This design was run with a modified .lib file in place of the original IHP SG13G2 PDK's. Gate delays, capacitances and power were changed (see the excerpt below), so these are not the results of the original IHP SG13G2. The PDK's .lef, .gds and wire RC files are unchanged.

<file path="config.mk">
export PLATFORM = ihp-sg13g2
export DESIGN_NAME = distance_display
export DESIGN_NICKNAME = d
export VERILOG_FILES = /design/src/rtl/distance_display.sv
export SDC_FILE = /design/constraint.sdc
export NUM_CORES = 1
export LEC_CHECK = 0
export ABC_AREA = 1
export ABC_CLOCK_PERIOD_IN_PS = 1600
export BUFFER_PORTS_ARGS = -buffer_cell sg13g2_buf_2
export CAP_MARGIN = 20
export CORE_MARGIN = 24
export CORE_UTILIZATION = 30
export DETAILED_ROUTE_END_ITERATION = 10
export GPL_ROUTABILITY_DRIVEN = 0
export LIB_FILES = /design/modified/sg13g2_stdcell_typ_1p20V_25C.lib
export PLACE_DENSITY = 0.5
export SYNTH_ARGS = -nofsm -noshare
export SYNTH_HDL_FRONTEND = slang
export SYNTH_SLANG_ARGS = --single-unit
</file>
<file path="constraint.sdc">
create_clock -name system_clk -period 1.6 [get_ports system_clk]
set_clock_uncertainty 0.05 [all_clocks]
set_input_delay 0.16 -clock system_clk [delete_from_list [all_inputs] [get_ports system_clk]]
set_output_delay 0.16 -clock system_clk [all_outputs]
set_load 0.02 [all_outputs]
</file>
<file path="src/rtl/distance_display.sv">
// Distance readout: double-dabble binary-to-BCD conversion feeding a 4-digit multiplexed 7-seg display.
// Optional build macro LEADING_ZERO_BLANK_EN blanks leading zero digits (ones digit always shown).
//
// state | meaning
// IDLE  | waiting for a load strobe
// SHIFT | 12 double-dabble add-3/shift iterations
// DONE  | publish BCD digits and over_range to the display registers
module distance_display #(
  parameter int SCAN_DIV = 50000,
  parameter int MAX_CM   = 400
) (
  input  logic        system_clk,
  input  logic        reset,
  input  logic [11:0] distance,
  input  logic        load,
  output logic [6:0]  seg,
  output logic [3:0]  an,
  output logic        busy,
  output logic        over_range
);

  typedef enum logic [1:0] {IDLE, SHIFT, DONE} state_t;

  localparam int              CW        = (SCAN_DIV > 1) ? $clog2(SCAN_DIV) : 1;
  localparam logic [CW-1:0]   SCAN_LAST = CW'(SCAN_DIV - 1);
  localparam logic [12:0]     MAX_V     = 13'(MAX_CM);
  localparam logic [6:0]      SEG_DASH  = 7'b0111111;
  localparam logic [6:0]      SEG_OFF   = 7'b1111111;

  state_t        state, state_nxt;
  logic [3:0]    shift_cnt;
  logic [11:0]   bin_sr, dist_cap;
  logic [15:0]   bcd, bcd_adj, digits;
  logic          cap_en, shift_en, done_en;
  logic [CW-1:0] scan_cnt;
  logic [1:0]    digit_idx;
  logic [3:0]    nib, blank, an_nxt;
  logic [6:0]    seg_nxt;

  always_ff @(posedge system_clk or negedge reset) begin
    if (!reset) state <= IDLE;
    else        state <= state_nxt;
  end

  always_comb begin
    state_nxt = state;
    case (state)
      IDLE:    if (load) state_nxt = SHIFT;
      SHIFT:   if (shift_cnt == 4'd11) state_nxt = DONE;
      DONE:    state_nxt = IDLE;
      default: state_nxt = IDLE;
    endcase
  end

  always_comb begin
    cap_en   = (state == IDLE) && load;
    shift_en = (state == SHIFT);
    done_en  = (state == DONE);
  end

  always_comb begin
    bcd_adj = bcd;
    for (int i = 0; i < 4; i++) begin
      if (bcd[4*i +: 4] >= 4'd5) bcd_adj[4*i +: 4] = bcd[4*i +: 4] + 4'd3;
    end
  end

  // busy is registered from SHIFT so it stays high through the DONE cycle, dropping as results land
  always_ff @(posedge system_clk or negedge reset) begin
    if (!reset) begin
      shift_cnt  <= 4'd0;
      bin_sr     <= 12'd0;
      dist_cap   <= 12'd0;
      bcd        <= 16'd0;
      digits     <= 16'd0;
      over_range <= 1'b0;
      busy       <= 1'b0;
    end else begin
      busy <= (state == SHIFT);
      if (cap_en) begin
        shift_cnt <= 4'd0;
        bin_sr    <= distance;
        dist_cap  <= distance;
        bcd       <= 16'd0;
      end else if (shift_en) begin
        shift_cnt       <= shift_cnt + 4'd1;
        {bcd, bin_sr}   <= {bcd_adj[14:0], bin_sr, 1'b0};
      end
      if (done_en) begin
        digits     <= bcd;
        over_range <= ({1'b0, dist_cap} > MAX_V);
      end
    end
  end

  always_ff @(posedge system_clk or negedge reset) begin
    if (!reset) begin
      scan_cnt  <= '0;
      digit_idx <= 2'd0;
    end else if (scan_cnt == SCAN_LAST) begin
      scan_cnt  <= '0;
      digit_idx <= digit_idx + 2'd1;
    end else begin
      scan_cnt  <= scan_cnt + 1'b1;
    end
  end

  function automatic logic [6:0] seg_decode(input logic [3:0] v);
    case (v)
      4'd0:    seg_decode = 7'h40;
      4'd1:    seg_decode = 7'h79;
      4'd2:    seg_decode = 7'h24;
      4'd3:    seg_decode = 7'h30;
      4'd4:    seg_decode = 7'h19;
      4'd5:    seg_decode = 7'h12;
      4'd6:    seg_decode = 7'h02;
      4'd7:    seg_decode = 7'h78;
      4'd8:    seg_decode = 7'h00;
      4'd9:    seg_decode = 7'h10;
      default: seg_decode = 7'h7F;
    endcase
  endfunction

  always_comb begin
    case (digit_idx)
      2'd0:    nib = digits[3:0];
      2'd1:    nib = digits[7:4];
      2'd2:    nib = digits[11:8];
      default: nib = digits[15:12];
    endcase
  end

`ifdef LEADING_ZERO_BLANK_EN
  always_comb begin
    blank    = 4'b0000;
    blank[3] = (digits[15:12] == 4'd0);
    blank[2] = blank[3] && (digits[11:8] == 4'd0);
    blank[1] = blank[2] && (digits[7:4] == 4'd0);
    if (over_range) blank = 4'b0000;
  end
`else
  always_comb blank = 4'b0000;
`endif

  always_comb begin
    an_nxt  = 4'b1111;
    seg_nxt = SEG_OFF;
    if (!blank[digit_idx]) begin
      an_nxt[digit_idx] = 1'b0;
      seg_nxt           = over_range ? SEG_DASH : seg_decode(nib);
    end
  end

  always_ff @(posedge system_clk or negedge reset) begin
    if (!reset) begin
      an  <= 4'b1111;
      seg <= SEG_OFF;
    end else begin
      an  <= an_nxt;
      seg <= seg_nxt;
    end
  end

endmodule

</file>
<file path="ihp-sg13g2_excerpts/config.mk">
# From ihp-sg13g2/config.mk (excerpt)
# A value set with ?= is a default, which the design's own settings replace.
export DONT_USE_CELLS += \
sg13g2_lgcp_1 \
sg13g2_sighold \
sg13g2_slgcp_1 \
sg13g2_dfrbp_2
export MIN_ROUTING_LAYER    ?= Metal2
export MAX_ROUTING_LAYER    ?= Metal5
</file>
<file path="ihp-sg13g2_excerpts/tech.lef">
# From ihp-sg13g2/lef/sg13g2_tech.lef (excerpt)
LAYER Metal1
  TYPE ROUTING ;
  DIRECTION HORIZONTAL ;
  PITCH 0.42 ;
  WIDTH 0.16 ;
END Metal1
LAYER Metal2
  TYPE ROUTING ;
  DIRECTION VERTICAL ;
  PITCH 0.48 ;
  WIDTH 0.20 ;
END Metal2
LAYER Metal3
  TYPE ROUTING ;
  DIRECTION HORIZONTAL ;
  PITCH 0.42 ;
  WIDTH 0.20 ;
END Metal3
LAYER Metal4
  TYPE ROUTING ;
  DIRECTION VERTICAL ;
  PITCH 0.48 ;
  WIDTH 0.20 ;
END Metal4
LAYER Metal5
  TYPE ROUTING ;
  DIRECTION HORIZONTAL ;
  PITCH 0.42 ;
  WIDTH 0.20 ;
END Metal5
# From ihp-sg13g2/lef/sg13g2_stdcell.lef (excerpt)
SITE CoreSite
  CLASS CORE ;
  SIZE 0.48 BY 3.78 ;
END CoreSite
</file>
<file path="ihp-sg13g2_excerpts/setRC.tcl">
# From ihp-sg13g2/setRC.tcl (excerpt)
# kohm/um and pF/um, for estimates until the routed wires are extracted.
set_layer_rc -layer Metal2 -resistance 2.53519E-03 -capacitance 1.69121E-04
set_layer_rc -layer Metal3 -resistance 1.54329E-03 -capacitance 1.82832E-04
set_layer_rc -layer Metal4 -resistance 6.31424E-04 -capacitance 1.66454E-04
set_layer_rc -layer Metal5 -resistance 6.84051E-04 -capacitance 8.57431E-05
set_wire_rc -signal -resistance 2.07259E-03 -capacitance 1.73072E-04
set_wire_rc -clock -resistance 2.48603E-03 -capacitance 1.44812E-04
</file>
<file path="ihp-sg13g2_excerpts/modified/cells.lib">
/* modified .lib (not the original values) */
/* Excerpt of the modified library that the flow read. Cells: for some kinds of gate, the type with
   the most total area after synthesis of run 1. It also covers part of the worst setup path after
   layout of run 1. Some of that path's arcs have their delay table, with only the index points near
   the path's slews and loads. Of an arc's conditions, only those that set its delay on the path are
   kept. The other tables are samples, cut to their first index points. Everything else is left out.
   */
/* /design/modified/sg13g2_stdcell_typ_1p20V_25C.lib (modified) */
library (sg13g2_stdcell_typ_1p20V_25C) {
  delay_model : table_lookup;
  capacitive_load_unit (1,pf);
  leakage_power_unit : "1pW";
  time_unit : "1ns";
  voltage_unit : "1V";
  input_threshold_pct_fall : 50;
  input_threshold_pct_rise : 50;
  nom_voltage : 1.2;
  output_threshold_pct_fall : 50;
  output_threshold_pct_rise : 50;
  slew_lower_threshold_pct_fall : 20;
  slew_lower_threshold_pct_rise : 20;
  slew_upper_threshold_pct_fall : 80;
  slew_upper_threshold_pct_rise : 80;
  power_lut_template (POWER_7x7ds1) {
    variable_1 : input_transition_time;
    variable_2 : total_output_net_capacitance;
  }
  lu_table_template (TIMING_DELAY_7x7ds1) {
    variable_1 : input_net_transition;
    variable_2 : total_output_net_capacitance;
  }
  power_lut_template (passive_POWER_7x1ds1) {
    variable_1 : input_transition_time;
  }
  cell (sg13g2_a21o_1) {
    area : 12.7008;
    cell_leakage_power : 107.641;
    pin (X) {
      direction : "output";
      function : "((A1*A2)+B1)";
      timing () {
        related_pin : "A1";
        timing_sense : positive_unate;
        timing_type : combinational;
        cell_rise (TIMING_DELAY_7x7ds1) {
          index_1 ("0.0186, 0.0966");
          index_2 ("0.001, 0.0234, 0.039");
          values ( \
            "0.100153, 0.18781, 0.242387", \
            "0.144637, 0.232449, 0.286999" \
          );
        }
      }
    }
    pin (A1) {
      direction : "input";
      capacitance : 0.00244582;
    }
    pin (A2) {
      direction : "input";
      capacitance : 0.00252661;
    }
    pin (B1) {
      direction : "input";
      capacitance : 0.00236847;
    }
  }
  cell (sg13g2_buf_1) {
    area : 7.2576;
    cell_leakage_power : 72.8092;
    pin (X) {
      direction : "output";
      function : "A";
      timing () {
        related_pin : "A";
        timing_sense : positive_unate;
        timing_type : combinational;
        cell_rise (TIMING_DELAY_7x7ds1) {
          index_1 ("0.0966, 0.174");
          index_2 ("0.001, 0.0234");
          values ( \
            "0.117824, 0.211904", \
            "0.147379, 0.242506" \
          );
        }
      }
    }
    pin (A) {
      direction : "input";
      capacitance : 0.00205968;
    }
  }
  cell (sg13g2_dfrbpq_1) {
    area : 48.9888;
    cell_leakage_power : 306.31;
    pin (Q) {
      direction : "output";
      function : "IQ";
      timing () {
        related_pin : "CLK";
        timing_sense : non_unate;
        timing_type : rising_edge;
        cell_rise (TIMING_DELAY_7x7ds1) {
          index_1 ("0.0186, 0.0966");
          index_2 ("0.001, 0.0234, 0.039");
          values ( \
            "0.243847, 0.345627, 0.4132", \
            "0.302457, 0.405135, 0.472889" \
          );
        }
      }
    }
    pin (CLK) {
      direction : "input";
      capacitance : 0.00218805;
      internal_power () {
        rise_power (passive_POWER_7x1ds1) {
          index_1 ("0.0186, 0.0966");
          values ( \
            "0.0193319, 0.0186559" \
          );
        }
      }
    }
    pin (D) {
      direction : "input";
      capacitance : 0.0011215;
    }
    pin (RESET_B) {
      direction : "input";
      capacitance : 0.00401846;
    }
    ff (IQ,IQN) {
      clear : "RESET_B'";
      clocked_on : "CLK";
      next_state : "D";
    }
  }
  cell (sg13g2_inv_1) {
    area : 5.4432;
    cell_leakage_power : 44.7323;
    pin (Y) {
      direction : "output";
      function : "!(A)";
      timing () {
        related_pin : "A";
        timing_sense : negative_unate;
        timing_type : combinational;
        cell_rise (TIMING_DELAY_7x7ds1) {
          index_1 ("0.0186, 0.0966, 0.174");
          index_2 ("0.001, 0.0234, 0.039");
          values ( \
            "0.0242663, 0.100178, 0.151202", \
            "0.0470034, 0.150307, 0.203364", \
            "0.058362, 0.190015, 0.24926" \
          );
        }
      }
    }
    pin (A) {
      direction : "input";
      capacitance : 0.00217926;
    }
  }
  cell (sg13g2_nand2_1) {
    area : 7.2576;
    cell_leakage_power : 44.6851;
    pin (Y) {
      direction : "output";
      function : "!(A*B)";
      internal_power () {
        related_pin : "B";
        rise_power (POWER_7x7ds1) {
          index_1 ("0.0186, 0.0966");
          index_2 ("0.001, 0.0234, 0.039");
          values ( \
            "0.00335676, 0.00361065, 0.00356818", \
            "0.00309425, 0.0033764, 0.00338534" \
          );
        }
      }
    }
    pin (A) {
      direction : "input";
      capacitance : 0.00230874;
    }
    pin (B) {
      direction : "input";
      capacitance : 0.0023825;
    }
  }
  cell (sg13g2_nand3_1) {
    area : 9.072;
    pin (Y) {
      direction : "output";
      function : "!(A*B*C)";
      timing () {
        related_pin : "C";
        timing_sense : negative_unate;
        timing_type : combinational;
        cell_fall (TIMING_DELAY_7x7ds1) {
          index_1 ("0.0186, 0.0966");
          index_2 ("0.001, 0.0234, 0.039");
          values ( \
            "0.0588656, 0.198288, 0.294006", \
            "0.0853797, 0.230476, 0.326707" \
          );
        }
      }
    }
    pin (A) {
      direction : "input";
      capacitance : 0.00230382;
    }
    pin (B) {
      direction : "input";
      capacitance : 0.00240759;
    }
    pin (C) {
      direction : "input";
      capacitance : 0.00238334;
    }
  }
  cell (sg13g2_nand4_1) {
    area : 10.8864;
    pin (Y) {
      direction : "output";
      function : "!(A*B*C*D)";
      timing () {
        related_pin : "A";
        timing_sense : negative_unate;
        timing_type : combinational;
        cell_fall (TIMING_DELAY_7x7ds1) {
          index_1 ("0.0186, 0.0966");
          index_2 ("0.001, 0.0234");
          values ( \
            "0.0588565, 0.243296", \
            "0.0857823, 0.277586" \
          );
        }
      }
    }
    pin (A) {
      direction : "input";
      capacitance : 0.00229682;
    }
    pin (B) {
      direction : "input";
      capacitance : 0.00240827;
    }
    pin (C) {
      direction : "input";
      capacitance : 0.00242326;
    }
    pin (D) {
      direction : "input";
      capacitance : 0.00239947;
    }
  }
  cell (sg13g2_nor2_1) {
    area : 7.2576;
    cell_leakage_power : 90.3866;
    pin (Y) {
      direction : "output";
      function : "!(A+B)";
    }
    pin (A) {
      direction : "input";
      capacitance : 0.00264539;
    }
    pin (B) {
      direction : "input";
      capacitance : 0.00253958;
    }
  }
  cell (sg13g2_nor2b_2) {
    area : 12.7008;
    pin (Y) {
      direction : "output";
      function : "!(A+!B_N)";
      timing () {
        related_pin : "A";
        timing_sense : negative_unate;
        timing_type : combinational;
        cell_rise (TIMING_DELAY_7x7ds1) {
          index_1 ("0.0186, 0.0966, 0.174");
          index_2 ("0.001, 0.0468, 0.078");
          values ( \
            "0.0399385, 0.216993, 0.33422", \
            "0.0666969, 0.262916, 0.380324", \
            "0.0802142, 0.306569, 0.425651" \
          );
        }
      }
    }
    pin (A) {
      direction : "input";
      capacitance : 0.00493434;
    }
    pin (B_N) {
      direction : "input";
      capacitance : 0.00233201;
    }
  }
  cell (sg13g2_o21ai_1) {
    area : 9.072;
    cell_leakage_power : 131.706;
    pin (Y) {
      direction : "output";
      function : "!((A1+A2)*B1)";
      timing () {
        related_pin : "A1";
        timing_sense : negative_unate;
        timing_type : combinational;
        cell_rise (TIMING_DELAY_7x7ds1) {
          index_1 ("0.0186, 0.0966");
          index_2 ("0.001, 0.0234, 0.039");
          values ( \
            "0.090236, 0.301896, 0.446828", \
            "0.12872, 0.345643, 0.490957" \
          );
        }
      }
      internal_power () {
        related_pin : "B1";
        rise_power (POWER_7x7ds1) {
          index_1 ("0.0186, 0.0966, 0.174");
          index_2 ("0.001, 0.0234");
          values ( \
            "0.00186423, 0.00242956", \
            "0.00169541, 0.00216974", \
            "0.00185863, 0.00201051" \
          );
        }
      }
    }
    pin (A1) {
      direction : "input";
      capacitance : 0.00236009;
    }
    pin (A2) {
      direction : "input";
      capacitance : 0.00233842;
    }
    pin (B1) {
      direction : "input";
      capacitance : 0.00224674;
    }
  }
  cell (sg13g2_xnor2_1) {
    area : 14.5152;
    cell_leakage_power : 208.401;
    pin (Y) {
      direction : "output";
      function : "!(A^B)";
    }
    pin (A) {
      direction : "input";
      capacitance : 0.00539692;
    }
    pin (B) {
      direction : "input";
      capacitance : 0.00488478;
    }
  }
  cell (sg13g2_xor2_1) {
    area : 14.5152;
    pin (X) {
      direction : "output";
      function : "(A^B)";
      timing () {
        related_pin : "B";
        timing_sense : positive_unate;
        timing_type : combinational;
        when : "!A";
        cell_rise (TIMING_DELAY_7x7ds1) {
          index_1 ("0.0186, 0.0966, 0.174");
          index_2 ("0.001, 0.0234, 0.039");
          values ( \
            "0.0965679, 0.262318, 0.37696", \
            "0.136967, 0.305518, 0.421132", \
            "0.164434, 0.333083, 0.448683" \
          );
        }
      }
    }
    pin (A) {
      direction : "input";
      capacitance : 0.00551546;
    }
    pin (B) {
      direction : "input";
      capacitance : 0.00493019;
    }
  }
}
</file>
# results with the modified .lib
# The excerpt's cells in the synthesized netlist of run 1
# synth_cell_usage
lib_cell,count,total_area_um2
dfrbpq_1,93,4556.0
nand2_1,108,783.8
o21ai_1,65,589.7
inv_1,85,462.7
nand3_1,35,317.5
a21o_1,11,139.7
nor2_1,16,116.1
buf_1,12,87.1
xnor2_1,6,87.1
nand4_1,6,65.3
xor2_1,4,58.1
nor2b_2,3,38.1
types not in the excerpt (9),21,203.2
all cells,465,7504.4

# Worst setup path after layout of run 1, arc by arc
# Extracted parasitics: loads include the wires, and delays are computed at the effective capacitance, not at the whole load.
# layout_launch
path_kind,register -> register
launch_clock_arrival_ns,0.4152
# layout_path_arcs
lib_cell,arc,edges,input_wire_delay_ns,input_slew_ns,fanout,output_load_pF,cell_delay_ns,t_out_ns
dfrbpq_1,CLK -> Q,rise -> rise,0.0000,0.0418,2,0.0074,0.2904,0.7057
nand3_1,C -> Y,rise -> fall,0.0000,0.0628,2,0.0082,0.1198,0.8254
nor2b_2,A -> Y,fall -> rise,0.0001,0.0950,3,0.0111,0.1094,0.9349
nand4_1,A -> Y,rise -> fall,0.0001,0.0952,2,0.0081,0.1464,1.0814
nor2b_2,A -> Y,fall -> rise,0.0001,0.1324,2,0.0071,0.1011,1.1826
nand4_1,A -> Y,rise -> fall,0.0001,0.0844,2,0.0088,0.1480,1.3307
nor2b_2,A -> Y,fall -> rise,0.0001,0.1398,4,0.0123,0.1266,1.4574
buf_1,A -> X,rise -> rise,0.0001,0.1086,1,0.0063,0.1448,1.6023
xor2_1,B -> X,rise -> rise,0.0000,0.0536,1,0.0038,0.1358,1.7382
# layout_path_end
t_arrival_ns,1.7382
required_ns,1.7675
setup_slack_ns,0.0293

# results with the modified .lib
==> out/metrics.csv, run 1 <==
stage,metric,value,unit
power_and_ir_drop,clock network fraction of total power,22.8,%
setup_path,Critical Path Source Type,register,
setup_path,endpoint class of the critical path,register,
power_and_ir_drop,P_leak,918.2,nW
floorplan,die height,206.2,µm
worst_hold_path,Hold Crit Class,primary input to asynchronous set/reset pin,
detailed_routing,total iterations of the first detailed-routing run,4,
clock_network,root buf cell,buf_8,
setup_path,critical path class,register to register,
power_and_ir_drop,Switching Fraction,13.56,%
final_layout,most frequent cells in the layout,"nand2_1, dfrbpq_1, inv_1",
logic_synthesis,xor and xnor area share after synthesis,1.934,%
floorplan,io pins,28,
place,placed insts,532,
place,port bufs,27,
clock_network,H-tree Lvls,4,
logic_synthesis,largest family of logic cells by synthesized area,simple AND/OR/NAND/NOR gates,
grt,first-pass GRT wire length,20250,µm
sta,Slew headroom,89.34,%
final_layout,Layout Cells excl Fill,576,
detailed_routing,antenna-violating nets left,0,
power_and_ir_drop,worst vdd ir,0.01279,V
logic_synthesis,post-synthesis sequential area ratio,60.71,%
sta,max-fanout violation count,1,
logic_synthesis,Synth area leaders,"dfrbpq_1, nand2_1, o21ai_1",
power_and_ir_drop,Seq pwr share,63.2,%
grt,vias in the first global route,3433,
logic_synthesis,"area leader, netlist",dfrbpq_1,
setup_path,Crit path required time,1770,ps
clock_network,CTS tree,built,
power_and_ir_drop,Total Power,11.61,mW
power_and_ir_drop,Psw,1.575,mW
logic_synthesis,"Distinct cells, synth",21,
final_layout,diode count,0,
sta,total negative setup slack,0,ps
sta,RSZ-0062 raised after global routing,true,
sta,fmax,636.7,MHz
detailed_routing,routed wl Metal4,100,µm
floorplan,Tap Count,0,
logic_synthesis,Mapped Area,7504,µm²
detailed_routing,WL Metal3,5559,µm
clock_network,Inserted Clock Buffers,17,
sta,Final period util,98.17,%
sta,final setup vio count,0,
detailed_routing,Post-route DRC,0,
final_layout,share of layout cells above drive strength 1,14.93,%
sta,fin. max-slew vios,0,
clock_network,clock latency on the worst-skew pair,420,ps
detailed_routing,Routed wire per std cell,21.06,µm
final_layout,area grow syn2layout,22.80,%
floorplan,Starting Density,30.66,%
clock_network,maximum clock path buffer count,2,
final_layout,"commonest non-fill, non-tap cell in the layout",nand2_1,
final_layout,Final nets,590,
grt,"Remaining Overflow, GRT",0,
detailed_routing,via count,3240,
grt,Total GRT Usage,4.076,%
detailed_routing,final wirelength,12130,µm
grt,largest net degree at the start of global routing,17,
place,DP HPWL,9204,µm
detailed_routing,via density per instance,5.625,
logic_synthesis,cell count after synthesis,465,
logic_synthesis,post-synth top area share,60.71,%
floorplan,core box area,24470,µm²
floorplan,Die W,206.2,µm
clock_network,"Reg clk slew, reported paths",40,ps
logic_synthesis,#FFs+latches synth,93,
logic_synthesis,simple-gate portion of the synthesized area,19.05,%
logic_synthesis,Syn Nets,480,
run_status,status,"complete, but fails checks",
setup_path,"Data arrival, critical path",1740,ps
power_and_ir_drop,Comb pwr share,13.9,%
floorplan,Total Die Area,42500,µm²
clock_network,CTS Sinks,93,
grt,initial antenna violation count,0,
power_and_ir_drop,Int Power,10.04,mW
setup_path,worst-path maximum fanout,4,
detailed_routing,wl on Metal2,6468,µm
logic_synthesis,Mapped Avg Cell Area,16.14,µm²
run,MaxCap Viol Count,0,
logic_synthesis,post-synthesis compound-gate area fraction,10.88,%
sta,fin crit period,1571,ps
logic_synthesis,multiplexer share of the synthesized area,0,%
sta,Fin. Hold Viols,0,
detailed_routing,Initial DRC Count,90,
run_status,failing checks,fanout limit,
sta,Worst Max-Slew Pin Slew,267.4,ps
logic_synthesis,Ys Warns,1,
power_and_ir_drop,power per cell area,1260,nW/µm²
floorplan,Row Count,41,
## through the flow
stage	worst slack (ps)	instance area, µm²	utilization [%]	hold WS [ps]
3_5_place_dp	-2.884	8096	33.08	355.6
3_3_place_gp	25.76	8096	33.08	358.0
4_1_cts	0.1771	9128	37.30	185.7
5_1_grt	-98.83	9215	37.65	205.4
6_report	29.34	9215	37.65	189.5
2_1_floorplan	34.16	7504	-	251.7
## worst max-delay path: stages, from the launching register on
cell and delay, ps:
dfrbpq_1 290, nand3_1 120, nor2b_2 110, nand4_1 150, nor2b_2 100, nand4_1 150, nor2b_2 130, buf_1 140
xor2_1 140
## sequential cells by signal (all words and copies together) (netlist names)
register,cells
seg,7
scan_cnt,16
bin_sr,12
digits,16
state,2
over_range,1
an,4
busy,1
dist_cap,12
bcd,16
shift_cnt,4
digit_idx,2
## metal layers
layer   global-route usage (%)  up-vias  part of all wire [%]
Metal1                       -     1770                     -
Metal2                   9.800     1428                    53
Metal3                   6.778       40                    46
Metal4                 0.04174        2                  0.82
Metal5                       0        -                 0.025
## power groups by stage
stage / clock [mW] / combinational [mW] / sequential (mW)
after floorplan: 0 / 1.09 / 7.37
after global routing: 2.80 / 1.84 / 7.39
after global placement: 0 / 1.56 / 7.41
final: 2.65 / 1.62 / 7.34
after CTS: 2.71 / 1.62 / 7.35
after detailed placement: 0 / 1.58 / 7.43
## cells in the mapped netlist
cell type / number
nor4_1: 2
nor3_1: 4
inv_1: 85
nor2b_1: 2
nand3b_1: 1
xor2_1: 4
inv_2: 1
nand3_1: 35
xnor2_1: 6
nor2b_2: 3
nand4_1: 6
a21o_1: 11
buf_1: 12
nor2_1: 16
a221oi_1: 1
a21oi_1: 8
dfrbpq_1: 93
nand2_1: 108
nand2b_1: 1
nor2_2: 1
o21ai_1: 65
## logic make-up (layout without fill, tap and decap cells)
logic type,Yosys count,count (layout)
AOI/OAI and AO/OA,85,85
xor gates and xnor gates,10,10
buffers and inverters,98,209
DFF,93,93
and+or+nand+nor,179,179
## final cells by class
| class | count | area, µm² |
|---|---|---|
| Clock buffer | 20 | 776.6 |
| Fill cell | 1574 | 15260 |
| Inverter | 86 | 479.0 |
| Multi-Input combinational cell | 274 | 2422 |
| Sequential cell | 93 | 4561 |
| Timing Repair Buffer | 103 | 976.1 |
## timing repair
item / CTS / global route
setup endpoints to repair: 1 / 16
setup buffers: 6 / 8
pin swaps: 1 / 9
gates cloned: 0 / 0
hold endpoints to repair: 25 / 0
hold buffers: 13 / 0
gates resized for setup: 0 / 18
## path summary, 6_finish.rpt
| kind | cells past startpoint | end | slack [ps] | start |
|---|---|---|---|---|
| hold / removal | 2 | digits[9] | 190 | reset |
| hold reg to reg | 2 | digits[6] | 380 | bcd[6] |
| setup / recovery | 8 | scan_cnt[13] | 30 | scan_cnt[1] |
| min in group system_clk | 2 | digits[6] | 380 | bcd[6] |
| setup reg to reg | 8 | scan_cnt[13] | 30 | scan_cnt[1] |
| max in group asynchronous | 3 | seg[2] | 860 | reset |
No activity file was read; power rests on OpenSTA's default activity.
==> run 2: changes to the inputs <==
--- a/config.mk
+++ b/config.mk
@@ -8,13 +8,14 @@
 export ABC_AREA = 1
 export ABC_CLOCK_PERIOD_IN_PS = 1600
 export BUFFER_PORTS_ARGS = -buffer_cell sg13g2_buf_2
-export CAP_MARGIN = 20
+export CAP_MARGIN = 10
 export CORE_MARGIN = 24
 export CORE_UTILIZATION = 30
 export DETAILED_ROUTE_END_ITERATION = 10
 export GPL_ROUTABILITY_DRIVEN = 0
 export LIB_FILES = /design/modified/sg13g2_stdcell_typ_1p20V_25C.lib
 export PLACE_DENSITY = 0.5
+export RECOVER_POWER = 100
 export SYNTH_ARGS = -nofsm -noshare
 export SYNTH_HDL_FRONTEND = slang
 export SYNTH_SLANG_ARGS = --single-unit
# results with the modified .lib
==> run 2 against run 1 <==
  * The run still ends with fanout limit unresolved
  * Largest cell class unchanged
  * Worst hold slack improved by 150 ps
  * Clock power barely moved
  * Non-clock buffer count did not move
  * Combinational power barely moved
  * Critical endpoint unchanged
  * Power barely moved
  * Global-route usage did not move
  * Highest routed layer unchanged
  * Critical path depth did not move
==> out/metrics.csv, run 2 (synthesis results as in run 1) <==
stage,metric,value,unit
run_status,status,"complete, but fails checks",
run_status,failing checks,fanout limit,
worst_hold_path,Hold Crit Class,primary input to asynchronous set/reset pin,
sta,RSZ-0062 raised after global routing,true,
floorplan,Total Die Area,42500,µm²
floorplan,Die W,206.2,µm
sta,PnR worst setup slack,15.55,ps
final_layout,"commonest non-fill, non-tap cell in the layout",nand2_1,
power_and_ir_drop,Total Power,11.61,mW
power_and_ir_drop,worst vdd ir,0.01482,V
setup_path,worst-path maximum fanout,4,
grt,initial antenna violation count,0,
place,dpl ws,-2.884,ps
clock_network,maximum clock path buffer count,2,
setup_path,R2R Path Start,scan_cnt[1],
final_layout,fin util,37.58,%
floorplan,core box area,24470,µm²
place,port bufs,27,
final_layout,final instance area,9197,µm²
setup_path,"Data arrival, critical path",1750,ps
final_layout,area grow syn2layout,22.56,%
clock_network,Inserted Clock Buffers,17,
setup_path,Worst Setup EP,scan_cnt[13],
detailed_routing,via density per instance,5.641,
floorplan,io pins,28,
place,DP HPWL,9204,µm
sta,max-fanout violation count,1,
sta,final setup vio count,0,
run,MaxCap Viol Count,0,
setup_path,Worst R2R Setup Slack,20,ps
grt,largest net degree at the start of global routing,17,
setup_path,critical path class,register to register,
clock_network,H-tree Lvls,4,
final_layout,Final nets,590,
floorplan,Starting Density,30.66,%
grt,"Remaining Overflow, GRT",0,
final_layout,diode count,0,
sta,fin crit period,1584,ps
setup_path,Critical Path Source Type,register,
floorplan,die height,206.2,µm
setup_path,Crit path required time,1770,ps
detailed_routing,final wirelength,12120,µm
power_and_ir_drop,P_leak,918.9,nW
sta,fmax,631.1,MHz
sta,Fin. Hold Viols,0,
final_layout,share of layout cells above drive strength 1,13.37,%
clock_network,root buf cell,buf_8,
sta,total negative setup slack,0,ps
sta,Slew headroom,88.70,%
final_layout,most frequent cells in the layout,"nand2_1, dfrbpq_1, inv_1",
final_layout,Filler cells,1574,
clock_network,CTS Sinks,93,
grt,Total GRT Usage,4.076,%
power_and_ir_drop,power per cell area,1262,nW/µm²
sta,fin. max-slew vios,0,
detailed_routing,antenna-violating nets left,0,
setup_path,worst r2r dst,scan_cnt[13],
detailed_routing,Post-route DRC,0,
grt,vias in the first global route,3433,
detailed_routing,Routed wire per std cell,21.04,µm
floorplan,Row Count,41,
detailed_routing,Initial DRC Count,91,
clock_network,clock latency on the worst-skew pair,420,ps
setup_path,R2R cell count,8,
floorplan,Tap Count,0,
setup_path,endpoint class of the critical path,register,
sta,Worst Max-Slew Pin Slew,283.4,ps
sta,Final period util,99.03,%
detailed_routing,total iterations of the first detailed-routing run,4,
grt,first-pass GRT wire length,20250,µm
clock_network,CTS tree,built,
final_layout,biggest regs,"bcd x16, digits x16, scan_cnt x16",
setup_path,Critical Path Start,scan_cnt[1],
clock_network,"Reg clk slew, reported paths",40,ps
detailed_routing,via count,3249,
place,placed inst area,8096,µm²
[run 2: changes by cell type in the layout (fill, tap and decap cells not counted)]
cell      before  now
buf_2         46   39
dfrbpq_1      90   91
dfrbpq_2       3    2
nor2_1         9   10
buf_1         45   52
nor2_2         8    7
[run 2: layout make-up]
cell class / count / area (µm²) / area share (%)
sequential: 93 / 4560 / 49.58
multi-input combinational: 274 / 2419 / 26.30
clock buffer: 20 / 776.6 / 8.443
inverter: 86 / 479.0 / 5.208
timing repair buffer: 103 / 963.4 / 10.48
[run 2: per-layer routing]
| metal | vias to the layer above | GRT usage, % | wire length (µm) |
|---|---|---|---|
| Metal1 | 1768 | - | - |
| Metal2 | 1430 | 9.800 | 6448 |
| Metal5 | - | 0 | 3 |
| Metal4 | 2 | 0.04174 | 119 |
| Metal3 | 49 | 6.778 | 5545 |
[run 2: through the flow]
stage          hold WS [ps]  cells
3_5_place_dp          355.6    532
3_3_place_gp          358.0    532
5_1_grt               386.7    576
2_1_floorplan         251.7    465
6_report              341.0    576
4_1_cts               185.7    571
[run 2: how the worst min path moves through the flow]
| stage | startpoint | endpoint | slack, ps | depth (start not counted) |
|---|---|---|---|---|
| 2_1_floorplan | distance[0] | bin_sr[0] | 250 | 2 |
| 3_3_place_gp | distance[10] | dist_cap[10] | 360 | 3 |
| 3_5_place_dp | bcd[6] | digits[6] | 360 | 2 |
| 4_1_cts | reset | digit_idx[0] | 190 | 2 |
| 5_1_grt | reset | digit_idx[0] | 390 | 2 |
| 6_report | reset | digit_idx[0] | 340 | 2 |
[run 2: timing repair]
action / in CTS / in global routing
endpoints found under the hold margin: 25 / 0
setup buffers: 6 / 8
hold buffers: 13 / 0
pin swaps: 1 / 9
gates resized for setup: 0 / 18
gates cloned: 0 / 0
endpoints found under the setup margin: 1 / 16
[run 2: where the power goes]
part | switching, mW | internal [mW] | total, mW
logic | 0.775 | 0.839 | 1.61
clock network | 0.607 | 2.04 | 2.65
registers | 0.191 | 7.15 | 7.34
total | 1.57 | 10.0 | 11.6
[run 2: worst max-delay path, cell delays in order (launching register included)]
cell and delay [ps]:
dfrbpq_1 290, nand3_1 120, nor2b_2 110, nand4_1 150
nor2b_2 110, nand4_1 150, nor2b_2 130, buf_1 140
xor2_1 140
==> run 3: changes to the inputs <==
--- a/config.mk
+++ b/config.mk
@@ -5,7 +5,7 @@
 export SDC_FILE = /design/constraint.sdc
 export NUM_CORES = 1
 export LEC_CHECK = 0
-export ABC_AREA = 1
+export ABC_AREA = 0
 export ABC_CLOCK_PERIOD_IN_PS = 1600
 export BUFFER_PORTS_ARGS = -buffer_cell sg13g2_buf_2
 export CAP_MARGIN = 10
# results with the modified .lib
==> run 3 against run 2 <==
  * The flow still finishes with violations (fanout limit)
  * Maximum frequency grew 5.5%
  * First-iteration DRC count increased by 45%
  * Register-to-register slack gained 80 ps
  * Routed wire length grew 5.9%
  * Combinational power rose by 4%
  * Sequential share of layout area about the same
  * Core utilization fell by 0.50 points
  * Critical path depth fell by 3
  * Worst setup slack improved by 82 ps
  * Critical endpoint is now seg[0]
==> out/metrics.csv, run 3 <==
stage,metric,value,unit
logic_synthesis,Ys Warns,1,
grt,vias in the first global route,3225,
sta,worst-case hold slack,87.25,ps
sta,Worst Max-Slew Pin Slew,292.0,ps
clock_network,root buf cell,buf_8,
clock_network,Inserted Clock Buffers,17,
logic_synthesis,cell count after synthesis,397,
place,placed inst area,8270,µm²
final_layout,most frequent cells in the layout,"dfrbpq_1, buf_1, o21ai_1",
power_and_ir_drop,power per cell area,1284,nW/µm²
final_layout,multi-input logic area,2829,µm²
setup_path,Crit path required time,1780,ps
sta,fmax,665.6,MHz
logic_synthesis,post-synthesis sequential area ratio,59.03,%
final_layout,share of layout cells above drive strength 1,8.417,%
grt,largest net degree at the start of global routing,17,
floorplan,io pins,28,
run,MaxCap Viol Count,0,
sta,fin crit period,1503,ps
grt,initial antenna violation count,0,
clock_network,"Reg clk slew, reported paths",40,ps
clock_network,CTS Sinks,93,
floorplan,core box area,24850,µm²
setup_path,"Data arrival, critical path",1680,ps
power_and_ir_drop,P_leak,952.1,nW
floorplan,Tap Count,0,
run_status,failing checks,fanout limit,
logic_synthesis,"Distinct cells, synth",29,
sta,total negative setup slack,0,ps
power_and_ir_drop,worst vdd ir,0.01233,V
detailed_routing,antenna-violating nets left,0,
clock_network,CTS tree,built,
logic_synthesis,"area leader, netlist",dfrbpq_1,
grt,"Remaining Overflow, GRT",0,
logic_synthesis,post-synth top area share,59.03,%
final_layout,diode count,0,
setup_path,worst-path maximum fanout,8,
place,placed insts,462,
detailed_routing,final wirelength,12840,µm
grt,Total GRT Usage,4.196,%
place,port bufs,27,
logic_synthesis,#FFs+latches synth,93,
power_and_ir_drop,Total Power,11.83,mW
detailed_routing,Post-route DRC,0,
final_layout,Layout Cells excl Fill,499,
clock_network,clock latency on the worst-skew pair,420,ps
setup_path,critical path class,register to register,
detailed_routing,via count,3142,
logic_synthesis,Mapped Area,7718,µm²
final_layout,area grow syn2layout,19.35,%
logic_synthesis,Syn Nets,412,
worst_hold_path,Hold Crit Class,primary input to asynchronous set/reset pin,
final_layout,biggest regs,"bcd x16, digits x16, scan_cnt x16",
detailed_routing,Routed wire per std cell,25.73,µm
sta,max-fanout violation count,1,
sta,fin. max-slew vios,0,
detailed_routing,via density per instance,6.297,
sta,Final period util,93.91,%
final_layout,"commonest non-fill, non-tap cell in the layout",dfrbpq_1,
clock_network,maximum clock path buffer count,2,
final_layout,Final nets,513,
clock_network,H-tree Lvls,4,
sta,Fin. Hold Viols,0,
logic_synthesis,"Top FF cell, synth",dfrbpq_1,
detailed_routing,total iterations of the first detailed-routing run,4,
place,DP HPWL,9608,µm
setup_path,Worst R2R Setup Slack,100,ps
final_layout,final instance area,9212,µm²
floorplan,Total Die Area,43430,µm²
logic_synthesis,most frequent cell after synthesis,dfrbpq_1,
floorplan,Starting Density,31.06,%
setup_path,endpoint class of the critical path,register,
logic_synthesis,Mapped Avg Cell Area,19.44,µm²
detailed_routing,Initial DRC Count,132,
final_layout,Filler cells,1550,
sta,Slew headroom,88.36,%
floorplan,die height,208.4,µm
floorplan,Row Count,41,
run_status,status,"complete, but fails checks",
logic_synthesis,Synth area leaders,"dfrbpq_1, mux2_1, o21ai_1",
final_layout,storage element area,4563,µm²
grt,first-pass GRT wire length,20640,µm
setup_path,Critical Path Source Type,register,
floorplan,Die W,208.4,µm
logic_synthesis,Post-synth top cells,"dfrbpq_1, o21ai_1, inv_1, mux2_1, nand2_1",
sta,final setup vio count,0,
## run 3: changes by cell type after synthesis, moves of 10 or more
| cell | delta |
|---|---|
| a22oi_1 | +25 |
| inv_1 | -56 |
| nand2_1 | -81 |
| nand2b_1 | +11 |
| nand3_1 | -29 |
| or2_1 | +10 |
| mux2_1 | +27 |
| o21ai_1 | -21 |
## run 3: power breakdown
group	internal (mW)	total, mW	switching [mW]
Clock	2.04	2.67	0.623
Sequential	7.18	7.49	0.305
Combinational	1.02	1.67	0.647
Total	10.3	11.8	1.57
## run 3: cell type report
class | count | area share (%)
clock buffers | 20 | 8.430
inverters | 29 | 1.714
multi-input cells | 254 | 30.71
flip-flops and latches | 93 | 49.54
repair buffers | 103 | 9.612
## run 3: worst max-delay path, stage by stage, from the launching register on
cell and delay [ps]:
dfrbpq_2 330, mux4_1 300, buf_1 230, a21oi_1 120
or2_1 180, a21oi_1 90
## run 3: through the flow
stage | util (%) | setup WS, ps
2_1_floorplan | - | 93.31
3_3_place_gp | 33.28 | 56.05
3_5_place_dp | 33.28 | -30.83
4_1_cts | 37.21 | 21.54
5_1_grt | 37.07 | -34.20
6_report | 37.07 | 97.50
## run 3: cells by family after synthesis
kind of cell	synth area share (%)
mux	8.323
simple gates	12.65
flops	59.03
buf+inv	4.467
xor+xnor	3.385
compound gates	12.14
## run 3: final timing paths
kind	start	end	depth (start not counted)
setup / recovery	digit_idx[1]	seg[0]	5
hold / removal	reset	digits[9]	1
setup reg to reg	digit_idx[1]	seg[0]	5
hold reg to reg	digits[14]	digits[14]	2
max in group asynchronous	reset	bin_sr[2]	3
min in group system_clk	load	bin_sr[9]	4
## run 3: metal layers
layer   global-route usage (%)  vias up  routed length [µm]
Metal2                   10.41     1443                6950
Metal3                   6.765       31                5799
Metal5                       0        -                   0
Metal1                       -     1668                   -
Metal4                       0        0                  88
## run 3: timing repair
item                                    CTS  global route
pin swaps                                 0             3
setup buffers                             0             5
resized for setup                         2             5
hold buffers                             12             0
hold endpoints to repair                 21             0
endpoints found under the setup margin    4            10
